==> src/rtl/sample_timer_ctrl_if.sv <==
// Sample handshake between the timer controller (master) and the I2C read sequencer (slave).
// smp_req stays high while a reading is wanted; the slave answers with a one-cycle smp_ack
// and presents smp_data in that same cycle; an ack while smp_req is low carries no data.
interface sample_timer_ctrl_if #(
   parameter int DATA_W = 12
);
   logic              smp_req;
   logic              smp_ack;
   logic [DATA_W-1:0] smp_data;

   modport master (output smp_req, input smp_ack, input smp_data);
   modport slave  (input smp_req, output smp_ack, output smp_data);
endinterface

==> src/rtl/sample_timer_ctrl.sv <==
// Periodic temperature sampler: reloads an external 8-bit counter chain, requests a reading
// when it carries out, captures the value with hysteresis alarm and a bounded ack wait.
module sample_timer_ctrl #(
   parameter int DATA_W  = 12,
   parameter int TIMEOUT = 64
) (
   input  logic                CLK,
   input  logic                CLR_n,
   input  logic                en,
   input  logic [7:0]          period,
   input  logic                cnt_rco,
   output logic [7:0]          cnt_d,
   output logic                cnt_load_n,
   output logic                cnt_enp,
   output logic                cnt_ent,
   sample_timer_ctrl_if.master smp,
   input  logic [DATA_W-1:0]   th_hi,
   input  logic [DATA_W-1:0]   th_lo,
   output logic [DATA_W-1:0]   temp_out,
   output logic                temp_valid,
   output logic                alarm,
   output logic                err_timeout,
   input  logic                err_clr,
   output logic [1:0]          state_dbg
);
   // state_dbg encoding: 0 IDLE, 1 LOAD, 2 COUNT, 3 WAIT
   typedef enum logic [1:0] {
      S_IDLE  = 2'd0,
      S_LOAD  = 2'd1,
      S_COUNT = 2'd2,
      S_WAIT  = 2'd3
   } state_t;

   localparam logic [7:0] WAIT_LAST = 8'(TIMEOUT - 1);

   state_t            state, state_nx;
   logic [7:0]        wcnt, wcnt_nx;
   logic [7:0]        cnt_d_nx;
   logic              load_n_nx;
   logic              cnt_en_nx;
   logic              req_nx;
   logic [DATA_W-1:0] temp_nx;
   logic              valid_nx;
   logic              alarm_nx;
   logic              err_nx;
   logic              done;

   // Every output is the registered image of its *_nx value, so each branch below sets
   // what the outputs must look like during the state being entered.
   always_comb begin
      state_nx  = state;
      wcnt_nx   = wcnt;
      cnt_d_nx  = cnt_d;
      load_n_nx = 1'b1;
      cnt_en_nx = 1'b0;
      req_nx    = 1'b0;
      temp_nx   = temp_out;
      valid_nx  = 1'b0;
      alarm_nx  = alarm;
      err_nx    = err_timeout & ~err_clr;
      done      = 1'b0;
      case (state)
         S_IDLE: begin
            if (en) begin
               state_nx  = S_LOAD;
               load_n_nx = 1'b0;
               cnt_d_nx  = period;
            end
         end
         S_LOAD: begin
            state_nx  = S_COUNT;
            cnt_en_nx = 1'b1;
         end
         S_COUNT: begin
            if (cnt_rco) begin
               state_nx = S_WAIT;
               req_nx   = 1'b1;
               wcnt_nx  = 8'd0;
            end else if (!en) begin
               state_nx = S_IDLE;
            end else begin
               cnt_en_nx = 1'b1;
            end
         end
         S_WAIT: begin
            // An ack on the last allowed cycle still wins over the timeout.
            if (smp.smp_ack) begin
               temp_nx  = smp.smp_data;
               valid_nx = 1'b1;
               if (smp.smp_data >= th_hi)      alarm_nx = 1'b1;
               else if (smp.smp_data <= th_lo) alarm_nx = 1'b0;
               done = 1'b1;
            end else if (wcnt == WAIT_LAST) begin
               err_nx = 1'b1;
               done   = 1'b1;
            end else begin
               wcnt_nx = wcnt + 8'd1;
               req_nx  = 1'b1;
            end
            if (done) begin
               if (en) begin
                  state_nx  = S_LOAD;
                  load_n_nx = 1'b0;
                  cnt_d_nx  = period;
               end else begin
                  state_nx = S_IDLE;
               end
            end
         end
         default: state_nx = S_IDLE;
      endcase
   end

   always_ff @(posedge CLK or negedge CLR_n) begin
      if (!CLR_n) begin
         state       <= S_IDLE;
         wcnt        <= 8'd0;
         cnt_d       <= 8'd0;
         cnt_load_n  <= 1'b1;
         cnt_enp     <= 1'b0;
         cnt_ent     <= 1'b0;
         smp.smp_req <= 1'b0;
         temp_out    <= '0;
         temp_valid  <= 1'b0;
         alarm       <= 1'b0;
         err_timeout <= 1'b0;
      end else begin
         state       <= state_nx;
         wcnt        <= wcnt_nx;
         cnt_d       <= cnt_d_nx;
         cnt_load_n  <= load_n_nx;
         cnt_enp     <= cnt_en_nx;
         cnt_ent     <= cnt_en_nx;
         smp.smp_req <= req_nx;
         temp_out    <= temp_nx;
         temp_valid  <= valid_nx;
         alarm       <= alarm_nx;
         err_timeout <= err_nx;
      end
   end

   assign state_dbg = state;
endmodule

==> src/flat_wrapper.sv <==
// flat-port wrapper written by rule: the top's interface ports become plain ports
module sample_timer_ctrl_flat 
#(
   parameter int DATA_W  = 12,
   parameter int TIMEOUT = 64
)
  (CLK, CLR_n, en, period, cnt_rco, cnt_d, cnt_load_n, cnt_enp, cnt_ent, th_hi, th_lo, temp_out, temp_valid, alarm, err_timeout, err_clr, state_dbg, smp_smp_req, smp_smp_ack, smp_smp_data);
  sample_timer_ctrl_if #(.DATA_W(DATA_W)) smp_i ();
  input  logic CLK;
  input  logic CLR_n;
  input  logic en;
  input  logic [7:0] period;
  input  logic cnt_rco;
  output logic [7:0] cnt_d;
  output logic cnt_load_n;
  output logic cnt_enp;
  output logic cnt_ent;
  input  logic [DATA_W-1:0] th_hi;
  input  logic [DATA_W-1:0] th_lo;
  output logic [DATA_W-1:0] temp_out;
  output logic temp_valid;
  output logic alarm;
  output logic err_timeout;
  input  logic err_clr;
  output logic [1:0] state_dbg;
  output wire logic [$bits(smp_i.smp_req)-1:0] smp_smp_req;
  input wire logic [$bits(smp_i.smp_ack)-1:0] smp_smp_ack;
  input wire logic [$bits(smp_i.smp_data)-1:0] smp_smp_data;
  assign smp_smp_req = smp_i.smp_req;
  assign smp_i.smp_ack = smp_smp_ack;
  assign smp_i.smp_data = smp_smp_data;
  sample_timer_ctrl #(.DATA_W(DATA_W), .TIMEOUT(TIMEOUT)) u_core (.CLK(CLK), .CLR_n(CLR_n), .en(en), .period(period), .cnt_rco(cnt_rco), .cnt_d(cnt_d), .cnt_load_n(cnt_load_n), .cnt_enp(cnt_enp), .cnt_ent(cnt_ent), .smp(smp_i), .th_hi(th_hi), .th_lo(th_lo), .temp_out(temp_out), .temp_valid(temp_valid), .alarm(alarm), .err_timeout(err_timeout), .err_clr(err_clr), .state_dbg(state_dbg));
endmodule
==> config.mk <==
export PLATFORM = asap7
export DESIGN_NAME = sample_timer_ctrl_flat
export DESIGN_NICKNAME = d
export VERILOG_FILES = /design/src/rtl/sample_timer_ctrl_if.sv /design/src/rtl/sample_timer_ctrl.sv /design/src/flat_wrapper.sv
export SDC_FILE = /design/constraint.sdc
export NUM_CORES = 1
export LEC_CHECK = 0
export BUFFER_PORTS_ARGS = -buffer_cell BUFx2_ASAP7_75t_R
export CORE_MARGIN = 2.5
export CORE_UTILIZATION = 50
export CORNER = BC
export DETAILED_ROUTE_END_ITERATION = 10
export HOLD_SLACK_MARGIN = 5.0
export PLACE_DENSITY = 0.78
export SLEW_MARGIN = 10
export SYNTH_ARGS = -nofsm -noshare
export SYNTH_HDL_FRONTEND = slang
export SYNTH_SLANG_ARGS = --single-unit
==> constraint.sdc <==
# times in ps, capacitances in fF
create_clock -name CLK -period 750 [get_ports CLK]
set_clock_uncertainty 15 [all_clocks]
set_input_delay 37.5 -clock CLK [delete_from_list [all_inputs] [get_ports CLK]]
set_output_delay 37.5 -clock CLK [all_outputs]
set_load 3 [all_outputs]
==> reports/qor.yml, run 1 <==
cp.required_ps: 769
setup_violations: 0
ioPinCount: 79
wire_per_inst_um: 1.82
place_congestion: 0.543
start_util_pct: 52.3
worst_slack_ps: 477
cp-start-kind: "flip-flop"
crit_fanout: 15
setup_tns_ps: 0
ctsLongestPathBuffers: 2
drtPass1Iterations: 3
yosysTopAreaCell: "DFFASRHQNx1"
vdd_drop_max_mv: 1.49
outcome: "complete, no violations"
ant_nets: 0
route.m4.wl_um: 104
hold_viol_final: 0
worst_pin_slew_ps: 124
cts_setup_buffers: 0
numCtsBuffers: 5
synth_comb_area_leader: "compound AO/OA/AOI/OAI gates"
fmax_ghz: 3.66
drive_gt1_share_pct: 41.2
yosys_warnings: 1
syn_inst: 248
area_delta_synth_final_pct: 27.8
ys_seq_elements: 36
hp-class: "in2reg"
yosysSeqAreaShare_pct: 41.2
worstPathArrival_ps: 292
clkSinkCount: 36
synth_xor_area_share_pct: 7.74
cts_tree: "done"
die_y_um: 13.1
num_vias: 2562
route.detailed.drc: 0
avgViaCountPerCell: 6.07
slew_headroom_pct: 61.4
route.m3.wl_um: 334
rsz0062_at_grt: "false"
grt_pass1_vias: 2488
yosys.area_share.simple_pct: 16.4
synth_async_sr_flop_share_pct: 100
critical_path_class: "reg2reg"
synth_most_common_cell: "INVx1"
end_kind: "flip-flop"
fillCellCount: 395
cts.root.buffer_cell: "BUFx2"
port_buffers: 78
synth.cell_area_sq_um: 33.2
die_w_um: 13.1
finalCritPeriodShare_pct: 36.4
die_area_sq_um: 173
rows: 29
yosysTopAreaCellShare_pct: 41.2
core-area_sq_um: 63.4
avgSynthCellArea_sq_um: 0.134
slew_viol_final: 0
grt-ovfl-total: 0
wl_m2_um: 284
grt_usage_pct: 5.31
drv_cap: 0
antenna_cells: 0
grt_max_degree: 37
synth_flop_cell: "DFFASRHQNx1"
clkTransAtPathRegs_ps: 23
insertion_delay_ps: 37
hpwl_um: 655
synth.distinct_cells: 35
synth-adder-area-share_pct: 1.19
grt_pass1_wl_mm: 1.21
nNetsFinal: 414
power-per-cell-area_mw_per_mm2: 7820
synth_area_leaders: "DFFASRHQNx1, INVx1, XOR2x2"
cts_resized: 0
place_worst_setup_slack_ps: 482
fin_hold_ws_ps: 7.53
drtIter0Drc: 75
period_needed_ps: 273
htree_num_levels: 2
synth-compound-area-share_pct: 23.7
power.static_leakage_nw: 20.3
synth_common_cells: "INVx1, DFFASRHQNx1, AO21x1"
wirelength_um: 767
## layout by cell type, fill, tap and decap left out, types with 5 or more instances in the layout
master       count
OAI21x1          6
AND3x1          15
NAND2x1          5
AO21x1          22
AO21x2           8
BUFx2           88
TIEHIx1         36
AND2x2          13
OR4x1            8
INVx1           56
OR3x1            7
AO221x1          5
XOR2x2          13
DFFASRHQNx1     36
OA21x2           8
## repair_timing
| item | 4_1_cts | 5_1_grt |
|---|---|---|
| endpoints found under the setup margin | 0 | 0 |
| hold buffers | 4 | 0 |
| hold endpoints to repair | 12 | 0 |
## worst paths after layout
kind	from	to	slack [ps]	cells after the start
worst max-delay path	u_core.state_dbg[0]	u_core.alarm	477	6
worst min-delay path	smp_smp_data[3]	u_core.temp_out[3]	8	3
worst max register to register	u_core.state_dbg[0]	u_core.alarm	477	6
worst min register to register	u_core.err_timeout	u_core.err_timeout	26	1
max in group asynchronous	CLR_n	u_core.cnt_load_n	653	2
min in group asynchronous	CLR_n	u_core.temp_out[2]	9	2
## registers in the layout, summed over array words and instances (netlist names)
| register | flops |
|---|---|
| u_core.err_timeout | 1 |
| u_core.cnt_d | 8 |
| u_core.wcnt | 8 |
| u_core.cnt_load_n | 1 |
| u_core.temp_out | 12 |
| u_core.cnt_enp | 1 |
| u_core.state_dbg | 2 |
| u_core.temp_valid | 1 |
| u_core.alarm | 1 |
| u_core.smp.smp_req | 1 |
## layout make-up
| type | count | area [sq um] | share of cell area, % |
|---|---|---|---|
| clock buffers | 7 | 0.671 | 1.58 |
| inverters | 57 | 2.57 | 6.06 |
| flip-flops and latches | 36 | 13.6 | 32.2 |
| well taps | 58 | 1.69 | 3.99 |
| multi-input cells | 146 | 16.2 | 38.3 |
| repair buffers | 82 | 5.98 | 14.1 |
| tie cells | 36 | 1.57 | 3.72 |
## through the flow
stage	util, %	cells	area (sq um)	power, mW
5_1_grt	66.8	422	42.4	0.345
4_1_cts	66.8	422	42.4	0.334
2_1_floorplan	-	283	34.7	0.247
6_report	66.8	422	42.4	0.331
3_5_place_dp	65.3	411	41.4	0.293
3_3_place_gp	65.3	411	41.4	0.291
## cells by family after synthesis
group                    Yosys count
AO/OA/AOI/OAI                     68
buffers and inverters             65
AND/OR/NAND/NOR                   59
flip-flops                        36
XOR/XNOR                          16
adder cells (fa/ha/maj)            3
other                              1
## metal layers
metal  GRT usage [%]  share of wire, %  vias to the layer above
M1                 -                 -                     1027
M2              10.4                37                     1356
M3              9.75                44                      148
M4              3.45                14                       31
M5              2.48               5.7                        0
M6                 0                 0                        0
M7                 0                 0                        -
## worst max-delay path, stage by stage (launching register included)
cell and delay (ps):
DFFASRHQNx1 63, NOR2x1 45, NAND2x1 46, OR4x1 36, OR4x1 27, OA21x2 13, AO32x1 22
## power by group
| group | total [mW] | internal [mW] | switching, mW |
|---|---|---|---|
| clock network | 0.0420 | 0.0197 | 0.0223 |
| registers | 0.120 | 0.104 | 0.0162 |
| logic | 0.169 | 0.0792 | 0.0895 |
Power figures use the tool's default switching activity.
==> inputs of run 2 (changes only) <==
--- a/config.mk
+++ b/config.mk
@@ -7,11 +7,11 @@
 export LEC_CHECK = 0
 export BUFFER_PORTS_ARGS = -buffer_cell BUFx2_ASAP7_75t_R
 export CORE_MARGIN = 2.5
-export CORE_UTILIZATION = 50
+export CORE_UTILIZATION = 48
 export CORNER = BC
 export DETAILED_ROUTE_END_ITERATION = 10
 export HOLD_SLACK_MARGIN = 5.0
-export PLACE_DENSITY = 0.78
+export PLACE_DENSITY = 0.79
 export SLEW_MARGIN = 10
 export SYNTH_ARGS = -nofsm -noshare
 export SYNTH_HDL_FRONTEND = slang
==> constraint.sdc (replaced) <==
# times in ps, capacitances in fF
create_clock -name CLK -period 250 [get_ports CLK]
set_clock_uncertainty 15 [all_clocks]
set_input_delay 12.5 -clock CLK [delete_from_list [all_inputs] [get_ports CLK]]
set_output_delay 12.5 -clock CLK [all_outputs]
set_load 3 [all_outputs]
==> run 2 against run 1 <==
  * Core utilization grew 6.5 points
  * First-iteration DRC count shrank 28%
  * Die area grew 2.6%
  * Via count grew 14%
  * Critical path depth grew 1
  * Clock power grew to 3.3 times the previous value
==> reports/qor.yml, run 2 (synthesized netlist as in run 1, its figures left out) <==
clkSinkCount: 36  # unchanged
nNetsFinal: 502  # +21%
area_delta_synth_final_pct: 47.9
ctsLongestPathBuffers: 2  # unchanged
drtIter0Drc: 54  # -28%
regArea_sq_um: 13.6  # unchanged
wl_m2_um: 301  # +6.0%
hp-class: "in2reg"
insertion_delay_ps: 40  # +3 ps
fillCellCount: 353  # -11%
wire_per_inst_um: 1.74  # -4.4%
power-per-cell-area_mw_per_mm2: 22200  # +180%
wirelength_um: 891  # +16%
slowest_stage: "DFFASRHQNx1"
avgViaCountPerCell: 5.71  # -5.9%
rows: 30  # +3.4%
grt_max_degree: 36  # -2.7%
end_kind: "flip-flop"
cts_tree: "done"
r2r-start: "u_core.wcnt[1]"
start_util_pct: 49.5  # -2.7 points
crit_chain: "OR4x1 -> OR4x2 -> NAND2x2 -> OA211x2 -> AND2x2 -> BUFx2 -> AO21x2"
worst_pin_slew_ps: 122  # -1.18 ps
cts_resized: 0  # unchanged
place_congestion: 0.554  # +2.0%
num_vias: 2931  # +14%
multi_input_area_sq_um: 16.2  # unchanged
die_area_sq_um: 177  # +2.6%
core-area_sq_um: 66.9  # +5.5%
route.m3.wl_um: 438  # +31%
grt_usage_pct: 6.01  # +0.71 points
clkTransAtPathRegs_ps: 27  # +3 ps
setup_violations: 0  # unchanged
die_y_um: 13.3  # +1.3%
critical_path_class: "reg2reg"
largestRegisters: "u_core.temp_out: 12 flops, u_core.cnt_d: 8 flops, u_core.wcnt: 8 flops"
period_needed_ps: 243  # -29.5 ps
port_buffers: 78  # unchanged
route.m4.wl_um: 119  # +14%
slowest_delay_ps: 55  # -8 ps
antenna_cells: 0  # unchanged
vdd_drop_max_mv: 5.79  # +290%
drive_gt1_share_pct: 52.8  # +12 points
grt_pass1_wl_mm: 1.42  # +17%
hpwl_um: 682  # +4.0%
mostFrequentLayoutCells: "BUFx2, INVx1, DFFASRHQNx1, TIEHIx1, AO21x1"
final_common_cell: "BUFx2"
worst_slack_ps: 6.54  # -470 ps
largest_reg_flops: 12  # unchanged
rsz0062_at_grt: "false"
crit_fanout: 9  # -6
cts.root.buffer_cell: "BUFx2"
ioPinCount: 79  # unchanged
setup_tns_ps: 0  # unchanged
outcome: "complete, no violations"
numCtsBuffers: 5  # unchanged
worstPathArrival_ps: 256  # -36 ps
ant_nets: 0  # unchanged
slew_headroom_pct: 61.7  # +0.37 points
htree_num_levels: 2  # unchanged
startpoint: "u_core.wcnt[1]"
grt_pass1_vias: 2957  # +19%
cp_top_family: "simple AND/OR/NAND/NOR gates"
cp-start-kind: "flip-flop"
fmax_ghz: 4.11  # +12%
drv_cap: 0  # unchanged
grt-ovfl-total: 0  # unchanged
hold_start: "err_clr"
power.static_leakage_nw: 25.0  # +23%
place_worst_setup_slack_ps: 21.5  # -460 ps
hold_viol_final: 0  # unchanged
top_register: "u_core.temp_out"
finalCritPeriodShare_pct: 97.4  # +61 points
cp.required_ps: 263  # -507 ps
slew_viol_final: 0  # unchanged
drtPass1Iterations: 4  # +1
route.detailed.drc: 0  # unchanged
die_w_um: 13.3  # +1.3%
crit_buf_inv: 1  # +1
[run 2: changes by cell type in the layout (fill, tap and decap cells not counted)]
cell and change:
BUFx3 +7, INVx3 +1, INVx4 +1, BUFx2 +80
[run 2: per-layer routing]
| layer | vias to the layer above | part of all wire (%) | GRT usage (%) |
|---|---|---|---|
| M7 | - | 0 | 0 |
| M6 | 0 | 0 | 0 |
| M5 | 0 | 3.7 | 1.76 |
| M4 | 34 | 13 | 3.91 |
| M3 | 146 | 49 | 12.7 |
| M2 | 1547 | 34 | 10.8 |
| M1 | 1204 | - | - |
[run 2: where the power goes]
group          internal (mW)  switching [mW]  leakage (nW)
registers              0.313          0.0355          3.98
logic                  0.298           0.303          20.5
clock network         0.0591          0.0803         0.560
[run 2: final timing paths]
path | slack, ps | endpoint | depth (start not counted)
hold / removal | 9 | u_core.err_timeout | 6
min in group asynchronous | 15 | u_core.cnt_load_n | 7
setup reg to reg | 7 | u_core.cnt_d[6] | 7
max in group asynchronous | 148 | u_core.wcnt[7] | 7
setup / recovery | 7 | u_core.cnt_d[6] | 7
hold reg to reg | 26 | u_core.wcnt[5] | 1
[run 2: tightest hold or removal path: cells and delay by family]
family	cells	cell delay, ps
AO/OA/AOI/OAI	1	6
buffers and inverters	5	58
[run 2: through the flow]
step | std cells | utilization [%] | hold slack [ps] | total power [mW] | area, sq um
detailed placement | 420 | 62.9 | 5.72 | 0.898 | 42.1
global route | 513 | 73.3 | 8.40 | 1.13 | 49.0
CTS | 512 | 73.2 | 6.83 | 1.09 | 49.0
finish | 513 | 73.3 | 8.78 | 1.09 | 49.0
global placement | 420 | 62.9 | 5.08 | 0.892 | 42.1
floorplan | 283 | - | -28.3 | 0.742 | 34.7
[run 2: final cells by class]
cell class / count / area share [%]
repair buffers: 170 / 25.5
multi-input cells: 146 / 33.1
clock inverters: 2 / 0.327
inverters: 57 / 5.23
flip-flops and latches: 36 / 27.8
clock buffers: 6 / 1.22
well taps: 60 / 3.57
tie cells: 36 / 3.21
[run 2: timing repair]
action,4_1_cts,5_1_grt
setup buffers,0,0
hold buffers,84,1
hold endpoints to repair,67,1
==> inputs of run 3 (changes only) <==
--- a/config.mk
+++ b/config.mk
@@ -9,6 +9,7 @@
 export CORE_MARGIN = 2.5
 export CORE_UTILIZATION = 48
 export CORNER = BC
+export CTS_BUF_LIST = BUFx16f_ASAP7_75t_R
 export DETAILED_ROUTE_END_ITERATION = 10
 export HOLD_SLACK_MARGIN = 5.0
 export PLACE_DENSITY = 0.79
==> run 3 against run 2 <==
  * Critical path depth is the same
  * Sequential share of layout area rose by 1.0 points
  * Non-clock buffer count is 39 lower
  * Global-route usage shrank 0.35 points
  * Setup slack gained 8.8 ps
  * Final area down 3.6%
  * Sequential cell count stayed put
  * Fmax up 3.8%
  * Via count down 5.5%
  * Critical path type unchanged
  * Largest power group unchanged
  * Highest routed layer unchanged
==> reports/qor.yml, run 3 (synthesized netlist as in run 1, its figures left out) <==
outcome: "complete, no violations"
setup_tns_ps: 0  # unchanged
power.static_leakage_nw: 24.2  # -3.3%
cts_tree: "done"
mostFrequentLayoutCells: "BUFx2, INVx1, DFFASRHQNx1, TIEHIx1, AO21x1"
end_kind: "flip-flop"
largestRegisters: "u_core.temp_out: 12 flops, u_core.cnt_d: 8 flops, u_core.wcnt: 8 flops"
final_common_cell: "BUFx2"
ioPinCount: 79  # unchanged
slew_viol_final: 0  # unchanged
start_util_pct: 49.5  # unchanged
clkSinkCount: 36  # unchanged
die_w_um: 13.3  # unchanged
power-per-cell-area_mw_per_mm2: 25200  # +13%
cts_resized: 0  # unchanged
wire_per_inst_um: 1.76  # +1.4%
vdd_drop_max_mv: 6.07  # +4.8%
num_vias: 2769  # -5.5%
port_buffers: 78  # unchanged
cp-start-kind: "flip-flop"
cp.required_ps: 251  # -11 ps
antenna_cells: 0  # unchanged
hpwl_um: 682  # unchanged
worst_slack_ps: 15.4  # +8.85 ps
grt-ovfl-total: 0  # unchanged
wirelength_um: 835  # -6.3%
slowest_delay_ps: 50  # -5 ps
largest_reg_flops: 12  # unchanged
critical_path_class: "reg2reg"
grt_max_degree: 36  # unchanged
hold_viol_final: 0  # unchanged
grt_usage_pct: 5.67  # -0.35 points
worstPathArrival_ps: 236  # -20 ps
area_delta_synth_final_pct: 42.5
htree_num_levels: 2  # unchanged
die_area_sq_um: 177  # unchanged
drtIter0Drc: 54  # unchanged
worst_pin_slew_ps: 114  # -8.29 ps
insertion_delay_ps: 31  # -9 ps
finalCritPeriodShare_pct: 93.8  # -3.5 points
top_register: "u_core.temp_out"
final_area_sq_um: 47.3  # -3.6%
place_area_sq_um: 42.1  # unchanged
ctsLongestPathBuffers: 2  # unchanged
fmax_ghz: 4.26  # +3.8%
rows: 30  # unchanged
die_y_um: 13.3  # unchanged
crit_fanout: 8  # -1
cts.root.buffer_cell: "BUFx16f"
clkTransAtPathRegs_ps: 8  # -18 ps
core-area_sq_um: 66.9  # unchanged
cts_setup_buffers: 0  # unchanged
setup_violations: 0  # unchanged
place_congestion: 0.554  # unchanged
drtPass1Iterations: 3  # -1
nNetsFinal: 463  # -7.8%
slew_headroom_pct: 64.3  # +2.6 points
ant_nets: 0  # unchanged
r2r-start: "u_core.wcnt[1]"
reg2regPathDepth: 7  # unchanged
startpoint: "u_core.wcnt[1]"
r2r_slack_ps: 15  # +9 ps
grt_pass1_vias: 2814  # -4.8%
worstSetupEndpoint: "u_core.wcnt[2]"
drive_gt1_share_pct: 48.3  # -4.5 points
drv_cap: 0  # unchanged
avgViaCountPerCell: 5.84  # +2.2%
grt_pass1_wl_mm: 1.34  # -5.8%
rsz0062_at_grt: "false"
timing.rr.end: "u_core.wcnt[2]"
crit_chain: "OR4x1 -> OR4x2 -> NAND2x2 -> BUFx3 -> OR3x1 -> XNOR2x2 -> NOR2x1"
hp-class: "in2reg"
route.detailed.drc: 0  # unchanged
fillCellCount: 364  # +3.1%
numCtsBuffers: 5  # unchanged
slowest_stage: "DFFASRHQNx1"
period_needed_ps: 235  # -8.85 ps
place_worst_setup_slack_ps: 21.5  # unchanged
## run 3: per-layer routing
| layer | vias to the layer above | wire [um] | global-route usage (%) |
|---|---|---|---|
| M6 | 0 | 0 | 0 |
| M2 | 1449 | 283 | 10.3 |
| M5 | 0 | 42 | 2.01 |
| M4 | 29 | 120 | 3.88 |
| M7 | - | 0 | 0 |
| M1 | 1126 | - | - |
| M3 | 165 | 389 | 11.5 |
## run 3: timing repair
item                                   4_1_cts  5_1_grt
setup endpoints to repair                    0        0
hold buffers                                46        0
endpoints found under the hold margin       60        0
## run 3: report_power, final
group	internal, mW	total, mW	switching, mW
combinational	0.264	0.554	0.290
clock	0.187	0.285	0.0974
sequential	0.316	0.352	0.0356
total	0.767	1.19	0.423
## run 3: cell type report
class	instances	area (sq um)	area share (%)
timing repair buffer	131	9.65	20.4
tap	60	1.75	3.70
clock buffer	5	1.60	3.39
tie	36	1.57	3.33
sequential	36	13.6	28.9
clock inverter	3	0.219	0.463
multi-input combinational	146	16.2	34.4
inverter	57	2.57	5.43
## run 3: worst min-delay path by stage
stage,endpoint,startpoint,cells past startpoint
3_3_place_gp,u_core.err_timeout,err_clr,2
6_report,u_core.temp_out[2],smp_smp_data[2],4
5_1_grt,u_core.temp_out[10],smp_smp_data[10],4
3_5_place_dp,u_core.err_timeout,err_clr,2
4_1_cts,u_core.temp_out[2],smp_smp_data[2],4
2_1_floorplan,u_core.cnt_load_n,CLR_n,0
## run 3: critical path, delay by kind of cell (launching register included)
family	cells	cell delay (ps)
xor gates and xnor gates	1	26
buffers and inverters	1	20
DFF	1	50
and+or+nand+nor	5	107
## run 3: stage by stage
step | std cells | util, % | power, mW | hold slack (ps)
after global routing | 474 | 70.6 | 1.23 | 5.75
after floorplan | 283 | - | 0.742 | -28.3
after CTS | 474 | 70.6 | 1.20 | 5.38
after global placement | 420 | 62.9 | 0.892 | 5.08
final | 474 | 70.6 | 1.19 | 6.11
after detailed placement | 420 | 62.9 | 0.898 | 5.72
